===== src/rtl/bisect_sched_if.sv =====
// -----------------------------------------------------------------------------
// bisect_sched_if
// Bundles the signals between the bisect scheduler and its surroundings.
// A triangle is a flat vector of three vertices, each {x, y, z} of COORD_W
// bits, packed as {p, q, r} with p in the most significant bits.
//
// Signals (direction as seen from the scheduler, modport slave):
//   tri_in        in   source triangle
//   in_valid      in   tri_in valid
//   in_ready      out  scheduler can accept a source triangle
//   depth_cfg     in   subdivision level, sampled on accept
//   tri_out       out  leaf triangle
//   out_valid     out  tri_out valid
//   out_ready     in   consumer accepts tri_out
//   bis_tri_in    out  triangle driven to the bisect datapath
//   bis_tri_select out 0 selects half A, 1 selects half B
//   bis_tri_out   in   bisect result, registered, one-cycle latency
//   busy          out  scheduler not idle
//   done          out  one-cycle pulse after the last leaf of a source
// -----------------------------------------------------------------------------
interface bisect_sched_if #(
    parameter int COORD_W = 16
);
    localparam int TRI_W = 9 * COORD_W;

    logic [TRI_W-1:0] tri_in;
    logic             in_valid;
    logic             in_ready;
    logic [2:0]       depth_cfg;
    logic [TRI_W-1:0] tri_out;
    logic             out_valid;
    logic             out_ready;
    logic [TRI_W-1:0] bis_tri_in;
    logic             bis_tri_select;
    logic [TRI_W-1:0] bis_tri_out;
    logic             busy;
    logic             done;

    modport slave (
        input  tri_in, in_valid, depth_cfg, out_ready, bis_tri_out,
        output in_ready, tri_out, out_valid, bis_tri_in, bis_tri_select,
               busy, done
    );

    modport master (
        output tri_in, in_valid, depth_cfg, out_ready, bis_tri_out,
        input  in_ready, tri_out, out_valid, bis_tri_in, bis_tri_select,
               busy, done
    );
endinterface


===== src/rtl/bisect_sched.sv =====
// -----------------------------------------------------------------------------
// bisect_sched
// Depth-first subdivision controller. A source triangle is pushed onto a LIFO
// stack with level 0; entries are popped, split through an external bisect
// datapath until they reach the latched depth, and emitted as leaves. Half A
// is pushed last so it is popped (and emitted) before half B.
//
// Ports:
//   clk   sole clock, rising edge
//   rst   asynchronous, active-high reset
//   bus   bisect_sched_if.slave: upstream, downstream and bisect datapath
//         handshakes plus busy/done status
// -----------------------------------------------------------------------------
module bisect_sched #(
    parameter int MAX_DEPTH   = 7,
    parameter int STACK_DEPTH = MAX_DEPTH + 1,
    parameter int COORD_W     = 16
) (
    input  logic           clk,
    input  logic           rst,
    bisect_sched_if.slave  bus
);
    localparam int TRI_W = 9 * COORD_W;
    localparam int SP_W  = $clog2(STACK_DEPTH + 1);
    localparam int IDX_W = (STACK_DEPTH > 1) ? $clog2(STACK_DEPTH) : 1;
    localparam logic [2:0]      MAX_D3 = 3'(MAX_DEPTH);
    localparam logic [SP_W-1:0] SP_FULL = SP_W'(STACK_DEPTH);

    typedef enum logic [2:0] {
        IDLE, FETCH, SPLIT_A, SPLIT_B, PUSH_B, PUSH_A, EMIT, FIN
    } state_t;

    state_t           state_q, state_d;
    logic [SP_W-1:0]  sp_q, sp_d;
    logic [2:0]       depth_q, depth_d;
    logic [TRI_W-1:0] work_q, work_d;
    logic [2:0]       work_lvl_q, work_lvl_d;
    logic [TRI_W-1:0] halfa_q, halfa_d;

    // Stack storage: triangle and level kept side by side per entry.
    logic [TRI_W-1:0] tri_mem [STACK_DEPTH];
    logic [2:0]       lvl_mem [STACK_DEPTH];

    logic             push_en;
    logic [TRI_W-1:0] push_tri;
    logic [2:0]       push_lvl;
    logic [IDX_W-1:0] wr_idx;
    logic [IDX_W-1:0] rd_idx;
    logic             stack_full;
    logic [2:0]       cfg_depth;

    assign wr_idx     = IDX_W'(sp_q);
    assign rd_idx     = IDX_W'(sp_q - SP_W'(1));
    assign stack_full = (sp_q == SP_FULL);
    // A depth request beyond what the stack was sized for is clamped.
    assign cfg_depth  = (bus.depth_cfg > MAX_D3) ? MAX_D3 : bus.depth_cfg;

    always_ff @(posedge clk or posedge rst) begin
        if (rst) begin
            state_q    <= IDLE;
            sp_q       <= '0;
            depth_q    <= '0;
            work_q     <= '0;
            work_lvl_q <= '0;
            halfa_q    <= '0;
        end else begin
            state_q    <= state_d;
            sp_q       <= sp_d;
            depth_q    <= depth_d;
            work_q     <= work_d;
            work_lvl_q <= work_lvl_d;
            halfa_q    <= halfa_d;
        end
    end

    // Stack contents need no reset: sp_q alone defines what is valid.
    always_ff @(posedge clk) begin
        if (push_en) begin
            tri_mem[wr_idx] <= push_tri;
            lvl_mem[wr_idx] <= push_lvl;
        end
    end

    always_comb begin
        state_d    = state_q;
        sp_d       = sp_q;
        depth_d    = depth_q;
        work_d     = work_q;
        work_lvl_d = work_lvl_q;
        halfa_d    = halfa_q;
        push_en    = 1'b0;
        push_tri   = '0;
        push_lvl   = '0;

        case (state_q)
            IDLE: begin
                if (bus.in_valid) begin
                    push_en  = 1'b1;
                    push_tri = bus.tri_in;
                    push_lvl = 3'd0;
                    sp_d     = sp_q + SP_W'(1);
                    depth_d  = cfg_depth;
                    state_d  = FETCH;
                end
            end
            FETCH: begin
                if (sp_q == '0) begin
                    state_d = FIN;
                end else begin
                    work_d     = tri_mem[rd_idx];
                    work_lvl_d = lvl_mem[rd_idx];
                    sp_d       = sp_q - SP_W'(1);
                    state_d    = (lvl_mem[rd_idx] >= depth_q) ? EMIT : SPLIT_A;
                end
            end
            SPLIT_A: begin
                state_d = SPLIT_B;
            end
            SPLIT_B: begin
                // Half A, requested in SPLIT_A, is on bis_tri_out now.
                halfa_d = bus.bis_tri_out;
                state_d = PUSH_B;
            end
            PUSH_B: begin
                // Half B, requested in SPLIT_B, is on bis_tri_out now.
                if (!stack_full) begin
                    push_en  = 1'b1;
                    push_tri = bus.bis_tri_out;
                    push_lvl = work_lvl_q + 3'd1;
                    sp_d     = sp_q + SP_W'(1);
                end
                state_d = PUSH_A;
            end
            PUSH_A: begin
                if (!stack_full) begin
                    push_en  = 1'b1;
                    push_tri = halfa_q;
                    push_lvl = work_lvl_q + 3'd1;
                    sp_d     = sp_q + SP_W'(1);
                end
                state_d = FETCH;
            end
            EMIT: begin
                if (bus.out_ready) begin
                    state_d = FETCH;
                end
            end
            FIN: begin
                state_d = IDLE;
            end
            default: begin
                state_d = IDLE;
            end
        endcase
    end

    // work_q is only updated in FETCH, so the leaf stays stable through EMIT.
    assign bus.tri_out        = work_q;
    assign bus.bis_tri_in     = work_q;
    assign bus.bis_tri_select = (state_q == SPLIT_B);
    assign bus.in_ready       = (state_q == IDLE);
    assign bus.busy           = (state_q != IDLE);
    assign bus.out_valid      = (state_q == EMIT);
    assign bus.done           = (state_q == FIN);
endmodule


===== src/flat_wrapper.sv =====
// flat-port wrapper written by rule: the top's interface ports become plain ports
module bisect_sched_flat 
#(
    parameter int MAX_DEPTH   = 7,
    parameter int STACK_DEPTH = MAX_DEPTH + 1,
    parameter int COORD_W     = 16
)
  (clk, rst, bus_tri_in, bus_in_valid, bus_depth_cfg, bus_out_ready, bus_bis_tri_out, bus_in_ready, bus_tri_out, bus_out_valid, bus_bis_tri_in, bus_bis_tri_select, bus_busy, bus_done);
  bisect_sched_if #(.COORD_W(COORD_W)) bus_i ();
  input  logic clk;
  input  logic rst;
  input wire logic [$bits(bus_i.tri_in)-1:0] bus_tri_in;
  input wire logic [$bits(bus_i.in_valid)-1:0] bus_in_valid;
  input wire logic [$bits(bus_i.depth_cfg)-1:0] bus_depth_cfg;
  input wire logic [$bits(bus_i.out_ready)-1:0] bus_out_ready;
  input wire logic [$bits(bus_i.bis_tri_out)-1:0] bus_bis_tri_out;
  output wire logic [$bits(bus_i.in_ready)-1:0] bus_in_ready;
  output wire logic [$bits(bus_i.tri_out)-1:0] bus_tri_out;
  output wire logic [$bits(bus_i.out_valid)-1:0] bus_out_valid;
  output wire logic [$bits(bus_i.bis_tri_in)-1:0] bus_bis_tri_in;
  output wire logic [$bits(bus_i.bis_tri_select)-1:0] bus_bis_tri_select;
  output wire logic [$bits(bus_i.busy)-1:0] bus_busy;
  output wire logic [$bits(bus_i.done)-1:0] bus_done;
  assign bus_i.tri_in = bus_tri_in;
  assign bus_i.in_valid = bus_in_valid;
  assign bus_i.depth_cfg = bus_depth_cfg;
  assign bus_i.out_ready = bus_out_ready;
  assign bus_i.bis_tri_out = bus_bis_tri_out;
  assign bus_in_ready = bus_i.in_ready;
  assign bus_tri_out = bus_i.tri_out;
  assign bus_out_valid = bus_i.out_valid;
  assign bus_bis_tri_in = bus_i.bis_tri_in;
  assign bus_bis_tri_select = bus_i.bis_tri_select;
  assign bus_busy = bus_i.busy;
  assign bus_done = bus_i.done;
  bisect_sched #(.MAX_DEPTH(MAX_DEPTH), .STACK_DEPTH(STACK_DEPTH), .COORD_W(COORD_W)) u_core (.clk(clk), .rst(rst), .bus(bus_i));
endmodule

===== config.mk =====
export PLATFORM = asap7
export DESIGN_NAME = bisect_sched_flat
export DESIGN_NICKNAME = d
export VERILOG_FILES = /design/src/rtl/bisect_sched_if.sv /design/src/rtl/bisect_sched.sv /design/src/flat_wrapper.sv
export SDC_FILE = /design/constraint.sdc
export NUM_CORES = 2
export LEC_CHECK = 0
export ABC_CLOCK_PERIOD_IN_PS = 660
export BUFFER_PORTS_ARGS = -buffer_cell BUFx2_ASAP7_75t_R
export CORE_MARGIN = 1
export CORE_UTILIZATION = 55
export CORNER = BC
export CTS_CLUSTER_DIAMETER = 8
export CTS_CLUSTER_SIZE = 25
export DETAILED_ROUTE_END_ITERATION = 7
export GPL_TIMING_DRIVEN = 0
export PLACE_DENSITY = 0.86
export SYNTH_ARGS = -nofsm -noshare
export SYNTH_HDL_FRONTEND = slang
export SYNTH_SLANG_ARGS = --single-unit

===== constraint.sdc =====
# times in ps, capacitances in fF
create_clock -name clk -period 660 [get_ports clk]
set_input_delay 132 -clock clk [delete_from_list [all_inputs] [get_ports clk]]
set_output_delay 132 -clock clk [all_outputs]
set_load 0.5 [all_outputs]

==> metrics.txt <==
result of the run finished clean; number of global-route vias before repair about 68000; number of sinks on the clock net about 1500; chip width 45.6 µm; number of buffers on the longest clock path 3; number of gates resized after CTS 0; final count of negative-setup-slack endpoints 0; synthesized flop and latch total roughly 1500; detail-routed via count per cell approximately 8.0; library cell occupying the most area in the post-synthesis netlist DFFHQNx1_ASAP7_75t_R; path type of the worst setup path flop to output port; post-route cell area 1180 µm²; WP data arrival 357 ps; netlist area before placement approximately 1000 µm²; post-route ant nets 0; Yosys warning count 1; instance area after placement approximately 1100 µm²; required time reported for the critical path endpoint between 500 and 600 ps; Hold Path End u_core.tri_mem[1][96]$_DFFE_PP_; cells on worst reg2reg path 8; maximum number of pins on one net before global-route repair 84; DR DRC count 0; Inst Count DP approximately 9400; final wirelength roughly 27000 µm; wire length per cell after detailed routing 2.79 µm; placeable core area 1890 µm²; min-delay src u_core.tri_mem[1][96]$_DFFE_PP_; reg2reg setup slack around 340 ps; hold-critical path depth 2; TritonCTS clock tree done; IR Drop Worst-Case VDD ~10 mV; aggregate negative setup slack 0 ps; FFs w/ async S/R, synth 20.4%; detailed-routing iteration count for the pre-antenna-repair pass 5; Critical Path Start u_core.state_q[0]$_DFFE_PP0P_; top post-synthesis cells by area DFFHQNx1_ASAP7_75t_R (33%), NAND2x1_ASAP7_75t_R (15%), OA21x2_ASAP7_75t_R (14%); number of top-level pins 588; Max-slew headroom roughly an eighth; total inserted antenna cells 0; final critical-path share of the clock period between 70% and 80%; clock network latency to the later pin of the worst-skew pair 89 ps; Site Rows ~160; count of placed standard cells in the final layout, fillers left out between 9000 and 10000; total track usage about 15%; family with the most delay on the worst path buffers and inverters; power density over cell area ~20000 nW/µm²; share of post-route cells with drive strength above 1 just over 40%; global route total overflow 0; die area roughly 2100 µm²; Reg-to-Reg End u_core.halfa_q[28]$_DFFE_PP0P_; htree depth 3; net count of the finished layout ~9300; chain of cells forming the critical path BUFx2, BUFx2, OR3x1, BUFx2, BUFx2, BUFx2, INVx1, BUFx2; most frequent cell on the critical path BUFx2_ASAP7_75t_R; ys flop type DFFHQNx1_ASAP7_75t_R; total number of vias 76634; Peak Freq 2.04 GHz; Final Slew Violations 0; Startpoint Class flop; die height between 40 and 50 µm; clock-pin slew on the worst setup and hold paths roughly 13 ps; number of hold buffers added after cts 0; area added between synthesis and finish 12.7%; Reg-to-Reg Start u_core.state_q[0]$_DFFE_PP0P_; synthesized area per cell 0.130 µm²; count of final hold-check violations 0; first-pass GRT wire length approximately 40000 µm; distinct cell type count after synthesis 27; leakage dissipation roughly 720 nW; estimated wirelength of the detail-placed design a little under 20000 µm; Worst Hold Class flop to flop; final core occ approximately 62%; initial standard-cell utilization of the core a little under three fifths; sequential fraction of the synthesis area between 40% and 50%; Worst Skew between 10 and 15 ps; amount of wire on M4 after detailed routing between 3000 and 4000 µm; M2 layer wirelength in the final routing a little over 9000 µm; routed wl M3 between 10000 and 15000 µm; Cells after Synth between 8000 and 9000; final period demand of the worst path between 400 and 500 ps; library cell used as clock root buffer BUFx16f_ASAP7_75t_R; post-synth top area share about a third; biggest fanout along the worst timing path 10; worst slew pin tran approximately 280 ps; Post-CTS Repair Setup Buffers 0; TritonCTS Buffers 99; post-layout power roughly 24 mW; setup repair after global routing missed its margin no; biggest cell delay along the critical path 46 ps; number of DRC markers after the initial detailed-route iteration 1798; max capacitance violation total 0; final weighted congestion in routability-driven placement about 0.60; Max stage delay cell, worst path BUFx2_ASAP7_75t_R; element type at the critical path end output port; Port Buffer Count 587; number of buffer and inverter instances along the worst setup path 7
==> cells by family after synthesis <==
family                    Yosys count  synth area share, %
AOI/OAI and AO/OA                2654                 26.3
xor gates and xnor gates            9                0.138
buffers and inverters            1530                 9.94
DFF                              1477                 43.7
other                               1              0.00418
and+or+nand+nor                  2387                 20.0
==> state kept, by name, indices dropped and copies added (netlist names) <==
| name | flops |
|---|---|
| u_core.lvl_mem | 24 |
| u_core.halfa_q | 144 |
| u_core.sp_q | 4 |
| u_core.tri_mem | 1152 |
| u_core.work_lvl_q | 3 |
| u_core.bus.bis_tri_in | 144 |
| u_core.depth_q | 3 |
| u_core.state_q | 3 |
==> per-layer routing <==
layer	vias up	share of wire [%]	GRT usage (%)
M1	27971	-	-
M2	41707	34	35.2
M3	6298	48	30.0
M6	4	0.068	0.0819
M4	646	15	4.42
M5	8	2.8	2.63
M7	-	0	0
==> per-stage QoR <==
step | worst slack (ps) | hold WS, ps
5_1_grt | 146 | 45.6
3_3_place_gp | 67.3 | 44.5
3_5_place_dp | 249 | 44.4
2_1_floorplan | 244 | 43.6
4_1_cts | 152 | 40.5
6_report | 171 | 45.0
==> cells in the mapped netlist, drive strengths merged, types with 4 or more instances <==
cell type  instances
INV              600
AND2               8
OA211            444
OAI21            148
DFFASRHQN        301
OR2              146
BUF              930
NAND2           1770
AND3               9
NOR2             292
OA21            1471
AOI21              4
DFFHQN          1176
AO21             440
XNOR2              7
OR3              161
AO32             144
==> power by group <==
| part | internal, mW | switching (mW) |
|---|---|---|
| Sequential | 6.59 | 1.41 |
| Combinational | 6.47 | 5.60 |
| Clock | 2.25 | 1.55 |
| Total | 15.3 | 8.56 |
==> worst register-to-register path, delay by kind of cell, from the launching register on <==
kind	cells	stage delay, ps
flops	1	39
compound gates	1	18
simple gates	2	49
buf+inv	5	194
==> how the worst max path moves through the flow <==
stage / depth (start not counted) / to / slack [ps]
after floorplan: 1 / u_core.bus.bis_tri_in[0]$_DFFE_PP0P_ / 244
after global routing: 8 / bus_bis_tri_select / 146
final: 8 / bus_bis_tri_select / 171
after global placement: 2 / u_core.bus.bis_tri_in[105]$_DFFE_PP0P_ / 67
after CTS: 8 / bus_bis_tri_select / 152
after detailed placement: 8 / bus_bis_tri_select / 249
==> final cells by class <==
type | count | area (µm²)
repair buffers | 590 | 43.8
inverters | 600 | 26.3
well taps | 403 | 11.8
multi-input cells | 5050 | 486
clock inverters | 72 | 17.8
fillers | 8869 | 715
tie cells | 301 | 13.2
clock buffers | 115 | 46.1
flip-flops and latches | 1477 | 457
plain buffers | 930 | 77.8
==> layout by cell type, fill, tap and decap left out, types with 5 or more instances in the layout <==
cell                      synthesis  final
NAND2x1_ASAP7_75t_R            1770   1770
OA21x2_ASAP7_75t_R             1471   1471
BUFx2_ASAP7_75t_R               695   1285
DFFHQNx1_ASAP7_75t_R           1176   1176
INVx1_ASAP7_75t_R               600    600
OA211x2_ASAP7_75t_R             444    444
AO21x1_ASAP7_75t_R              440    440
DFFASRHQNx1_ASAP7_75t_R         301    301
TIEHIx1_ASAP7_75t_R               1    301
NOR2x1_ASAP7_75t_R              292    292
OR3x1_ASAP7_75t_R               161    161
OAI21x1_ASAP7_75t_R             148    148
OR2x2_ASAP7_75t_R               146    146
AO32x1_ASAP7_75t_R              144    144
BUFx3_ASAP7_75t_R               115    115
BUFx6f_ASAP7_75t_R              102    102
BUFx24_ASAP7_75t_R                0     95
BUFx4f_ASAP7_75t_R               17     20
BUFx16f_ASAP7_75t_R               0     12
CKINVDCx8_ASAP7_75t_R             0      9
CKINVDCx6p67_ASAP7_75t_R          0      9
INVx5_ASAP7_75t_R                 0      9
AND2x2_ASAP7_75t_R                8      8
AND3x1_ASAP7_75t_R                8      8
XNOR2x2_ASAP7_75t_R               7      7
INVx6_ASAP7_75t_R                 0      7
CKINVDCx10_ASAP7_75t_R            0      6
INVx3_ASAP7_75t_R                 0      5
(Power assumes the default switching activity.)
